===== config.mk =====
export PLATFORM = ihp-sg13g2
export DESIGN_NAME = tdm_demux8
export DESIGN_NICKNAME = d
export VERILOG_FILES = /design/src/rtl/tdm_demux8.sv
export SDC_FILE = /design/constraint.sdc
export NUM_CORES = 1
export LEC_CHECK = 0
export BUFFER_PORTS_ARGS = -buffer_cell sg13g2_buf_2
export CORE_ASPECT_RATIO = 1.5
export CORE_MARGIN = 35
export CORE_UTILIZATION = 49
export DETAILED_ROUTE_END_ITERATION = 6
export GPL_TIMING_DRIVEN = 0
export PLACE_DENSITY = 0.76
export SLEW_MARGIN = 30
export SYNTH_ARGS = -nofsm -noshare
export SYNTH_HDL_FRONTEND = slang
export SYNTH_SLANG_ARGS = --single-unit

===== constraint.sdc =====
create_clock -name clk -period 1 [get_ports clk]
set_clock_uncertainty 0.1 [all_clocks]
set_input_delay 0.1 -clock clk [delete_from_list [all_inputs] [get_ports clk]]
set_output_delay 0.1 -clock clk [all_outputs]
set_load 0.01 [all_outputs]

===== src/rtl/tdm_demux8.sv =====
// TDM receive demultiplexer: rebuilds 8 parallel channels from a slot-ordered word stream.
// Optional framing check enabled by defining TDM_DEMUX_SYNC_CHECK_EN.
module tdm_demux8 #(
    parameter int DATA_W = 4
) (
    input  logic              clk,
    input  logic              rst,
    input  logic [DATA_W-1:0] din,
    input  logic              din_valid,
    input  logic              frame_sync,
    output logic [DATA_W-1:0] a,
    output logic [DATA_W-1:0] b,
    output logic [DATA_W-1:0] c,
    output logic [DATA_W-1:0] d,
    output logic [DATA_W-1:0] e,
    output logic [DATA_W-1:0] f,
    output logic [DATA_W-1:0] g,
    output logic [DATA_W-1:0] h,
    output logic              frame_valid,
    output logic [2:0]        slot,
    output logic              sync_err
);

    localparam logic [0:0] HUNT = 1'b0;
    localparam logic [0:0] LOCK = 1'b1;

    logic [0:0]        state_reg, state_next;
    logic [2:0]        slot_reg, slot_next;
    logic              frame_valid_reg;
    logic              sync_err_reg, sync_err_next;
    logic              shadow_we;
    logic              frame_done;
    logic [2:0]        shadow_idx;
    logic [DATA_W-1:0] shadow_reg [0:6];
    logic [DATA_W-1:0] out_reg    [0:7];

    // A sync-qualified word always lands in slot 0, whatever slot was expected.
    assign shadow_idx = frame_sync ? 3'd0 : slot_reg;

    always_comb begin
        state_next    = state_reg;
        slot_next     = slot_reg;
        shadow_we     = 1'b0;
        frame_done    = 1'b0;
        sync_err_next = 1'b0;
        if (din_valid) begin
            if (state_reg == HUNT) begin
                if (frame_sync) begin
                    shadow_we  = 1'b1;
                    slot_next  = 3'd1;
                    state_next = LOCK;
                end
            end else if (frame_sync) begin
                shadow_we = 1'b1;
                slot_next = 3'd1;
`ifdef TDM_DEMUX_SYNC_CHECK_EN
                sync_err_next = (slot_reg != 3'd0);
`endif
            end else if (slot_reg == 3'd0) begin
`ifdef TDM_DEMUX_SYNC_CHECK_EN
                sync_err_next = 1'b1;
                state_next    = HUNT;
`else
                shadow_we = 1'b1;
                slot_next = 3'd1;
`endif
            end else if (slot_reg == 3'd7) begin
                frame_done = 1'b1;
                slot_next  = 3'd0;
            end else begin
                shadow_we = 1'b1;
                slot_next = slot_reg + 3'd1;
            end
        end
    end

    always_ff @(posedge clk) begin
        if (rst) begin
            state_reg       <= HUNT;
            slot_reg        <= 3'd0;
            frame_valid_reg <= 1'b0;
            sync_err_reg    <= 1'b0;
        end else begin
            state_reg       <= state_next;
            slot_reg        <= slot_next;
            frame_valid_reg <= frame_done;
            sync_err_reg    <= sync_err_next;
        end
    end

    genvar gi;
    generate
        for (gi = 0; gi < 7; gi++) begin : g_shadow
            always_ff @(posedge clk) begin
                if (rst) begin
                    shadow_reg[gi] <= '0;
                end else if (shadow_we && (shadow_idx == 3'(gi))) begin
                    shadow_reg[gi] <= din;
                end
            end
        end

        // The last word bypasses the shadow bank so the frame lands the cycle after its accept.
        for (gi = 0; gi < 8; gi++) begin : g_out
            always_ff @(posedge clk) begin
                if (rst) begin
                    out_reg[gi] <= '0;
                end else if (frame_done) begin
                    if (gi < 7) begin
                        out_reg[gi] <= shadow_reg[gi];
                    end else begin
                        out_reg[gi] <= din;
                    end
                end
            end
        end
    endgenerate

    assign a           = out_reg[0];
    assign b           = out_reg[1];
    assign c           = out_reg[2];
    assign d           = out_reg[3];
    assign e           = out_reg[4];
    assign f           = out_reg[5];
    assign g           = out_reg[6];
    assign h           = out_reg[7];
    assign frame_valid = frame_valid_reg;
    assign slot        = slot_reg;
    assign sync_err    = sync_err_reg;

endmodule

==> qor.csv, run 1 <==
stage;metric;value;unit
floorplan;coreArea;10600;um2
power;switchingPower;0.924;mW
global_routing;gr-usage-metal4;0;%
sta;rsz0062_at_grt;yes;
global_routing;grt_pass1_wl;17600;um
sta;timing.setup.tns;-1.89;ns
run_status;status;complete, but fails checks;
clocking;clock_sinks;65;
floorplan;io_pins;45;
synthesis;ys_seq_area_share;59.9;%
worst_setup_path;start_kind;flop;
placement;dp_hpwl;7970;um
power;cellLeakagePower;241;nW
cells_and_area;ff_latch_area;3190;um2
global_routing;grt_max_degree;17;
worst_setup_path;crit_arrival;1.18;ns
placement;pre_cts_ws;-0.327;ns
sta;drv_slew;0;
power;clock_power_share;35.2;%
sta;max_freq;933;MHz
synthesis;synth.distinct_cells;23;
sta;finalCriticalPeriod;1.07;ns
clocking;clkTransAtPathRegs;0.03;ns
global_routing;grt_use_total;5.23;%
clocking;cts_tree;built;
sta;fin_ws;-0.0713;ns
global_routing;busiest_layer;Metal2;
synthesis;synth-main-ff-cell;dfrbpq_1;
run;maxCapViolCount;0;
sta;relSlewSlack;85.6;%
synthesis;synth_warnings;1;
worst_setup_path;crit_required;1.11;ns
power;ir_drop;0.00520;V
global_routing;gr-usage-metal3;7.61;%
global_routing;antenna_found_initial;0;
worst_setup_path;r2r_end;out_reg[0][10];
cells_and_area;multi_input_area;2190;um2
placement;gp_congestion;0.488;
clocking;ctsLongestPathBuffers;2;
global_routing;grtUsagemetal2;14.0;%
power;power_density;741;nW/um2
detailed_routing;final_antenna_net_count;0;
global_routing;grt_pass1_vias;2485;
cells_and_area;diodes;0;
detailed_routing;remaining_drc_errors;0;
detailed_routing;drt_iter0_drc;149;
detailed_routing;routed_wl;11800;um
power;swShare;16.0;%
clocking;clk_latency;0.33;ns
power;p_seq_share;61.3;%
cells_and_area;fillerInstances;437;
sta;min_period_over_period;107;%
cells_and_area;areaGrowthSynthToFinish;46.7;%
worst_setup_path;reg2reg_slack;-0.07;ns
hold_path;min_path_type;in2reg;
synthesis;synth_area;5320;um2
floorplan;initial_core_util;50.2;%
worst_setup_path;ff2ff_path_depth;7;
global_routing;overflow;0;
detailed_routing;drt-vias-per-instance;5.31;
floorplan;taps;0;
clocking;cts.htree.levels;4;
worst_setup_path;timing.rr.start;slot[0];
sta;hold_violations;0;
detailed_routing;dr.pass1.iters;4;
placement;portBuffers;41;
worst_setup_path;end_kind;flop;
synthesis;synthCells;281;
power;p_comb_share;3.6;%
worst_setup_path;critPathKind;reg2reg;
cells_and_area;nNetsFinal;454;
floorplan;num_rows;33;
synthesis;syn_avg_cell_area;18.9;um2
detailed_routing;wl_per_cell;25.7;um
hold_path;whs_endpoint;slot[1];
worst_setup_path;path_max_fanout;8;
run_status;violations;max-fanout violations, negative setup slack;
sta;drv_fanout;1;
power;power.internal;4.86;mW
cells_and_area;drive_above_1_share;37.7;%
detailed_routing;num_vias;2437;
clocking;ctsRootBufferMaster;buf_4;
floorplan;die_w;155;um
floorplan;dieArea;30600;um2
sta;final-setup-viol-count;49;
sta;tightest_slew;0.361;ns
hold_path;min_from;din_valid;
synthesis;synth_seq_cells;65;
floorplan;die_h;198;um
clocking;numCtsBuffers;17;
hold_path;hold_depth;4;
cells_and_area;largest_register_ff_count;32;
repair_timing:
action | CTS | global route
pin swaps | 19 | 20
resized for setup | 88 | 35
setup endpoints to repair | 63 | 66
hold buffers | 9 | 0
endpoints found under the hold margin | 12 | 0
setup buffers | 16 | 3
how the worst max path moves through the flow:
stage                        to  startpoint  depth (start not counted)  slack, ns
2_1_floorplan  shadow_reg[5][3]   din_valid                          5      -0.04
3_3_place_gp      out_reg[1][3]     slot[1]                          6      -0.16
3_5_place_dp      out_reg[1][3]   state_reg                          8      -0.33
4_1_cts          out_reg[0][10]     slot[1]                          7      -0.04
5_1_grt          out_reg[0][10]     slot[0]                          7      -0.14
6_report         out_reg[0][10]     slot[0]                          7      -0.07
cell type report:
cell class	count	share of cell area, %
Timing Repair Buffer	83	14.3
Clock buffer	17	5.02
Tie cell	66	6.14
Buffer	19	4.12
Inverter	4	0.326
Multi-Input combinational cell	190	28.1
Clock inverter	15	1.05
Sequential cell	65	40.9
Yosys cell counts, types with 2 or more instances:
library cell / number / share of area [%]
buf_8: 4 / 1.8
nor2b_1: 29 / 4.9
nor2_1: 3 / 0.41
nand2_1: 66 / 9.0
o21ai_1: 7 / 1.2
inv_1: 4 / 0.41
buf_2: 5 / 0.85
buf_1: 11 / 1.5
nand3_1: 6 / 1.0
dfrbpq_1: 65 / 60
nor3_2: 2 / 0.61
nor2b_2: 2 / 0.48
and2_1: 2 / 0.34
mux2_1: 24 / 8.2
a21oi_1: 42 / 7.2
nor4_2: 2 / 0.82
kinds of logic (layout without fill, tap and decap cells):
group / Yosys count / count (layout) / share of synthesized area [%]
AND/OR/NAND/NOR: 116 / 116 / 18.5
flip-flops: 65 / 65 / 59.9
AO/OA/AOI/OAI: 50 / 50 / 8.60
multiplexers: 24 / 24 / 8.19
buffers and inverters: 24 / 138 / 4.54
other: 2 / 66 / 0.273
routing by layer:
metal / wire length (um) / vias up
Metal1: - / 1271
Metal2: 6600 / 1100
Metal3: 4770 / 66
Metal4: 428 / 0
Metal5: 0 / -
cell usage in the layout, fill, tap and decap left out, types with 2 or more instances in the layout:
master,Yosys,final
inv_2,0,2
o21ai_1,7,7
nand2_1,66,22
buf_8,4,29
a21oi_1,42,18
nor3_2,2,2
a21oi_2,0,24
tiehi,1,65
nor2b_1,29,28
buf_2,5,47
nor2_2,0,2
inv_1,4,17
dfrbpq_1,65,61
dfrbpq_2,0,4
mux2_1,24,24
nand2_2,0,44
buf_4,0,3
dlygate4sd3_1,0,9
nand3_1,6,6
buf_1,11,23
nor4_2,2,3
nor2b_2,2,3
buf_16,0,8
power groups by stage:
stage          combinational [mW]  clock (mW)  sequential [mW]
5_1_grt                     0.225        2.16             3.54
2_1_floorplan              0.0986           0             3.58
4_1_cts                     0.188        2.05             3.54
3_5_place_dp                0.148           0             3.58
6_report                    0.207        2.03             3.54
3_3_place_gp                0.137           0             3.58
stage by stage:
step	cells	area (um2)	utilization, %	power [mW]	hold slack [ns]
floorplan	345	5820	-	3.68	0.106
global placement	386	6190	58.4	3.72	0.183
detailed placement	400	6290	59.4	3.73	0.187
CTS	456	7610	71.8	5.78	0.0201
global route	459	7800	73.6	5.93	0.0454
finish	459	7800	73.6	5.78	0.0504
critical path, stage by stage (launching register included):
cell,delay (ns)
dfrbpq_2,0.19
and2_2,0.11
nand4_1,0.13
buf_4,0.14
buf_8,0.09
buf_16,0.08
nand2_1,0.05
a21oi_2,0.05
(Power assumes the default switching activity.)
==> run 2: changes to the inputs <==
--- a/config.mk
+++ b/config.mk
@@ -11,7 +11,7 @@
 export CORE_UTILIZATION = 49
 export DETAILED_ROUTE_END_ITERATION = 6
 export GPL_TIMING_DRIVEN = 0
-export PLACE_DENSITY = 0.76
+export PLACE_DENSITY = 0.73
 export SLEW_MARGIN = 30
 export SYNTH_ARGS = -nofsm -noshare
 export SYNTH_HDL_FRONTEND = slang
==> constraint.sdc (replaced) <==
create_clock -name clk -period 1.37 [get_ports clk]
set_clock_uncertainty 0.1 [all_clocks]
set_input_delay 0.137 -clock clk [delete_from_list [all_inputs] [get_ports clk]]
set_output_delay 0.137 -clock clk [all_outputs]
set_load 0.01 [all_outputs]
==> qor.csv, run 2 (same netlist as run 1, synthesis figures left out) <==
stage;metric;value;unit;change
cells_and_area;largest_register_ff_count;32;;unchanged
worst_setup_path;slowest_stage;dlygate4sd3_1;;
run;maxCapViolCount;0;;unchanged
floorplan;die_w;155;um;unchanged
sta;tightest_slew;0.422;ns;+0.0606 ns
floorplan;io_pins;45;;unchanged
sta;hold_ws;0.0977;ns;+0.0473 ns
placement;dp_hpwl;8080;um;+1.4%
clocking;clkTransAtPathRegs;0.03;ns;about the same
floorplan;num_rows;33;;unchanged
cells_and_area;diodes;0;;unchanged
sta;final-setup-viol-count;0;;-100%
power;ir_drop;0.0166;V;+220%
worst_setup_path;timing.rr.start;slot[1];;
detailed_routing;wl_per_cell;24.1;um;-6.3%
cells_and_area;final_common_cell;nand2_1;;
worst_setup_path;start_kind;input port;;
placement;gp_congestion;0.491;;+0.68%
worst_setup_path;crit_end;out_reg[1][7];;
run_status;status;complete, but fails checks;;
floorplan;die_h;198;um;unchanged
sta;hold_violations;0;;unchanged
sta;fin_ws;0.0550;ns;+0.126 ns
clocking;cts_setup_buffers;0;;-16
sta;drv_fanout;1;;unchanged
detailed_routing;drt_iter0_drc;81;;-46%
power;power_density;611;nW/um2;-18%
floorplan;coreArea;10600;um2;unchanged
worst_setup_path;critical_path_buf_inv_count;5;;+2
cells_and_area;stdcell_count;438;;-4.6%
detailed_routing;routed_wl;10600;um;-11%
clocking;clock_sinks;65;;unchanged
floorplan;initial_core_util;50.2;%;unchanged
global_routing;grt_use_total;4.83;%;-0.40 points
global_routing;grt_pass1_wl;16000;um;-8.8%
worst_setup_path;critPathKind;in2reg;;
cells_and_area;final_cell_mix;nand2_1 (66), tiehi (65), dfrbpq_1 (63);;
detailed_routing;drt-vias-per-instance;5.29;;-0.37%
cells_and_area;areaGrowthSynthToFinish;28.9;%;
sta;timing.setup.tns;0;ns;+1.89 ns
global_routing;antenna_found_initial;0;;unchanged
cells_and_area;drive_above_1_share;18.5;%;-19 points
detailed_routing;wl_metal3;3970;um;-17%
worst_setup_path;cpPeakStageDelay;0.37;ns;+0.18 ns
clocking;clk_latency;0.34;ns;about the same
sta;relSlewSlack;83.2;%;-2.4 points
hold_path;min_path_type;in2reg;;
global_routing;overflow;0;;unchanged
placement;pre_cts_ws;-0.0481;ns;+0.279 ns
floorplan;dieArea;30600;um2;unchanged
worst_setup_path;end_kind;flop;;
sta;min_period_over_period;96.0;%;
worst_setup_path;cp.depth;9;;+2
detailed_routing;final_antenna_net_count;0;;unchanged
clocking;ctsLongestPathBuffers;2;;unchanged
sta;max_freq;760;MHz;
detailed_routing;dr.pass1.iters;4;;unchanged
clocking;cts.htree.levels;4;;unchanged
sta;drv_slew;0;;unchanged
sta;finalCriticalPeriod;1.31;ns;
cells_and_area;nNetsFinal;433;;-4.6%
detailed_routing;remaining_drc_errors;0;;unchanged
worst_setup_path;path_max_fanout;8;;unchanged
global_routing;grt_pass1_vias;2337;;-6.0%
placement;dp_cells;400;;unchanged
worst_setup_path;cp_top_family;buffers and inverters;;
run_status;violations;max-fanout violations;;
worst_setup_path;r2r_end;out_reg[1][7];;
worst_setup_path;ff2ff_path_depth;7;;unchanged
worst_setup_path;worstPathCellList;dlygate4sd3_1 -> buf_8 -> nor2b_2 -> and4_1 -> buf_4 -> buf_8 -> buf_4 -> nand2_1 -> a21oi_1;;
detailed_routing;num_vias;2317;;-4.9%
detailed_routing;route.metal4.wl;291;um;-32%
placement;portBuffers;41;;unchanged
worst_setup_path;crit_arrival;1.42;ns;+0.24 ns
detailed_routing;metal2_length;6290;um;-4.7%
worst_setup_path;crit_required;1.47;ns;+0.36 ns
worst_setup_path;crit_start;din_valid;;
clocking;ctsRootBufferMaster;buf_4;;
global_routing;grt_max_degree;17;;unchanged
worst_setup_path;reg2reg_slack;0.11;ns;+0.18 ns
floorplan;taps;0;;unchanged
power;cellLeakagePower;268;nW;+11%
clocking;cts_tree;built;;
clocking;numCtsBuffers;17;;unchanged
[run 2: cell count changes in the layout (fill, tap and decap cells not counted), sizes merged]
cell and change:
dlygate4sd3 -3, buf -18
[run 2: worst min-delay path, cell delays in order]
cell     delay (ns)
buf_1          0.11
buf_1          0.12
buf_1          0.10
a21oi_1        0.04
[run 2: final cells by class]
cell class | count | area, um2
Fill cell | 551 | 3750
Buffer | 20 | 227
Multi-Input combinational cell | 190 | 1880
Sequential cell | 65 | 3190
Clock buffer | 17 | 392
Tie cell | 66 | 479
Clock inverter | 15 | 81.6
Inverter | 4 | 21.8
Timing Repair Buffer | 61 | 586
[run 2: repair_timing]
item / 4_1_cts / 5_1_grt
setup endpoints to repair: 24 / 27
hold buffers: 6 / 0
resized for setup: 4 / 6
hold endpoints to repair: 10 / 0
[run 2: per-layer routing]
layer	part of all wire [%]	up-vias	global-route usage [%]
Metal5	0.019	-	0
Metal4	2.8	2	0
Metal3	38	42	6.56
Metal2	60	1050	13.5
Metal1	-	1223	-
[run 2: worst min-delay path by stage]
stage          depth (start not counted)  slack, ns                to             start
5_1_grt                                4       0.11  shadow_reg[6][0]               rst
4_1_cts                                4       0.09     out_reg[0][5]               rst
6_report                               4        0.1     out_reg[0][5]               rst
3_3_place_gp                           2       0.18    out_reg[0][10]  shadow_reg[2][2]
2_1_floorplan                          2       0.14    out_reg[1][12]            din[0]
3_5_place_dp                           2       0.18     out_reg[0][8]  shadow_reg[2][0]
[run 2: power by group]
group	switching [mW]	internal [mW]
Sequential	0.00551	2.58
Clock	0.565	0.912
Combinational	0.0830	0.0397
Total	0.653	3.53
[run 2: per-stage QoR]
step                      cell area, um2  util (%)  total power, mW
after detailed placement            6250      59.0             2.72
after global routing                6850      64.6             4.30
after CTS                           6830      64.5             4.20
final                               6850      64.6             4.19
after floorplan                     5780         -             2.68
after global placement              6150      58.1             2.71
==> run 3: changes to the inputs <==
--- a/config.mk
+++ b/config.mk
@@ -6,8 +6,9 @@
 export NUM_CORES = 1
 export LEC_CHECK = 0
 export BUFFER_PORTS_ARGS = -buffer_cell sg13g2_buf_2
+export CAP_MARGIN = 10
 export CORE_ASPECT_RATIO = 1.5
-export CORE_MARGIN = 35
+export CORE_MARGIN = 24
 export CORE_UTILIZATION = 49
 export DETAILED_ROUTE_END_ITERATION = 6
 export GPL_TIMING_DRIVEN = 0
==> qor.csv, run 3 (same netlist as run 1, synthesis figures left out) <==
stage;metric;value;unit;change
detailed_routing;dr.pass1.iters;4;;unchanged
floorplan;dieArea;23400;um2;-24%
worst_setup_path;start_kind;input port;;
clocking;clock_sinks;65;;unchanged
floorplan;num_rows;33;;unchanged
sta;drv_slew;0;;unchanged
clocking;ctsRootBufferMaster;buf_4;;
hold_path;min_path_type;in2reg;;
worst_setup_path;crit_required;1.47;ns;about the same
run;maxCapViolCount;0;;unchanged
global_routing;busiest_layer;Metal2;;
floorplan;coreArea;10600;um2;unchanged
global_routing;antenna_found_initial;0;;unchanged
worst_setup_path;crit_start;frame_sync;;
worst_setup_path;r2r_end;out_reg[1][7];;
worst_setup_path;end_kind;flop;;
placement;dp_hpwl;7620;um;-5.6%
hold_path;min_from;din_valid;;
cells_and_area;drive_above_1_share;18.5;%;-0.042 points
power;ir_drop;0.00721;V;-56%
worst_setup_path;crit_arrival;1.40;ns;-0.02 ns
detailed_routing;final_antenna_net_count;0;;unchanged
global_routing;grtUsagemetal2;17.4;%;+3.9 points
power;power_density;608;nW/um2;-0.53%
worst_setup_path;crit_end;out_reg[1][7];;
sta;hold_ws;0.0662;ns;-0.0316 ns
clocking;cts.htree.levels;4;;unchanged
sta;drv_fanout;1;;unchanged
global_routing;grt_pass1_vias;2364;;+1.2%
sta;rsz0062_at_grt;no;;
clocking;cts_tree;built;;
sta;tightest_slew;0.395;ns;-0.0270 ns
cells_and_area;largest_register_ff_count;32;;unchanged
power;p_total;4.17;mW;-0.34%
worst_setup_path;critPathKind;in2reg;;
clocking;clk_latency;0.33;ns;about the same
sta;final-setup-viol-count;0;;unchanged
power;cellLeakagePower;274;nW;+1.9%
placement;gp_congestion;0.480;;-2.3%
detailed_routing;num_vias;2269;;-2.1%
worst_setup_path;path_max_fanout;8;;unchanged
floorplan;io_pins;45;;unchanged
global_routing;grt_pass1_wl;15500;um;-2.9%
detailed_routing;drt_iter0_drc;126;;+56%
clocking;clkTransAtPathRegs;0.03;ns;about the same
global_routing;grt_use_total;6.21;%;+1.4 points
detailed_routing;routed_wl;10000;um;-4.8%
worst_setup_path;reg2reg_slack;0.09;ns;-0.02 ns
global_routing;grt_max_degree;17;;unchanged
hold_path;hold_depth;4;;unchanged
sta;relSlewSlack;84.3;%;+1.1 points
detailed_routing;drt-vias-per-instance;5.17;;-2.3%
worst_setup_path;ff2ff_path_depth;8;;+1
floorplan;initial_core_util;50.2;%;unchanged
cells_and_area;final_cell_mix;nand2_1 (66), tiehi (65), dfrbpq_1 (63);;
sta;min_period_over_period;95.0;%;-1.0 points
placement;dp_cells;400;;unchanged
floorplan;die_h;176;um;-11%
sta;hold_violations;0;;unchanged
detailed_routing;wl_per_cell;22.9;um;-5.0%
cells_and_area;nNetsFinal;434;;+0.23%
detailed_routing;remaining_drc_errors;0;;unchanged
clocking;numCtsBuffers;17;;unchanged
sta;max_freq;768;MHz;+1.0%
clocking;ctsLongestPathBuffers;2;;unchanged
cells_and_area;stdcell_count;439;;+0.23%
run_status;violations;max-fanout violations;;
sta;finalCriticalPeriod;1.30;ns;-0.0136 ns
global_routing;gr-usage-metal3;8.49;%;+1.9 points
sta;timing.setup.tns;0;ns;unchanged
placement;portBuffers;41;;unchanged
worst_setup_path;timing.rr.start;state_reg;;
cells_and_area;diodes;0;;unchanged
global_routing;overflow;0;;unchanged
floorplan;taps;0;;unchanged
floorplan;die_w;133;um;-14%
global_routing;gr-usage-metal4;0;%;unchanged
run_status;status;complete, but fails checks;;
cells_and_area;fillerInstances;532;;-3.4%
cells_and_area;post-route-util;64.8;%;+0.12 points
cells_and_area;areaGrowthSynthToFinish;29.1;%;
cells_and_area;final_common_cell;nand2_1;;
run 3: cell count changes in the layout (fill, tap and decap cells not counted):
cell and change:
buf_1 +2, buf_2 -2, and2_1 -1, and2_2 +1, buf_4 +1
run 3: routing by layer:
metal	share of wire (%)	routed length (um)	vias to the layer above
Metal2	61	6090	979
Metal3	37	3700	68
Metal5	0	0	-
Metal1	-	-	1222
Metal4	2.5	252	0
run 3: critical path, cell delays in order:
cell and delay (ns):
dlygate4sd3_1 0.38, buf_4 0.11, nor2b_2 0.09, and4_1 0.20
buf_4 0.13, buf_8 0.08, buf_4 0.11, nand2_1 0.09
a21oi_1 0.09
run 3: repair_timing:
item | CTS | global route
pin swaps | 0 | 0
hold buffers | 6 | 0
setup endpoints to repair | 24 | 27
gates resized for setup | 5 | 6
hold endpoints to repair | 10 | 0
setup buffers | 0 | 1
run 3: stage by stage:
step                      instance area [um2]  setup slack [ns]
after floorplan                          5780             0.284
after global placement                   6150             0.171
after detailed placement                 6250           -0.0638
after CTS                                6830           0.00284
after global routing                     6860           0.00558
final                                    6860            0.0686
run 3: how the worst min path moves through the flow:
stage / endpoint / slack [ns]
6_report: slot[1] / 0.07
5_1_grt: shadow_reg[0][0] / 0.06
4_1_cts: slot[1] / 0.05
3_5_place_dp: out_reg[0][4] / 0.18
3_3_place_gp: out_reg[0][10] / 0.18
2_1_floorplan: out_reg[1][12] / 0.14
run 3: layout make-up:
cell class	count	area, um2	share of cell area (%)
flip-flops and latches	65	3190	46.4
tie cells	66	479	6.98
inverters	4	21.8	0.317
repair buffers	62	597	8.70
multi-input cells	190	1880	27.4
clock inverters	15	81.6	1.19
clock buffers	17	392	5.71
plain buffers	20	227	3.30
run 3: report_power, final:
part / switching (mW) / total [mW] / internal [mW]
Clock: 0.549 / 1.46 / 0.911
Sequential: 0.00557 / 2.59 / 2.58
Combinational: 0.0841 / 0.125 / 0.0408
Total: 0.638 / 4.17 / 3.53
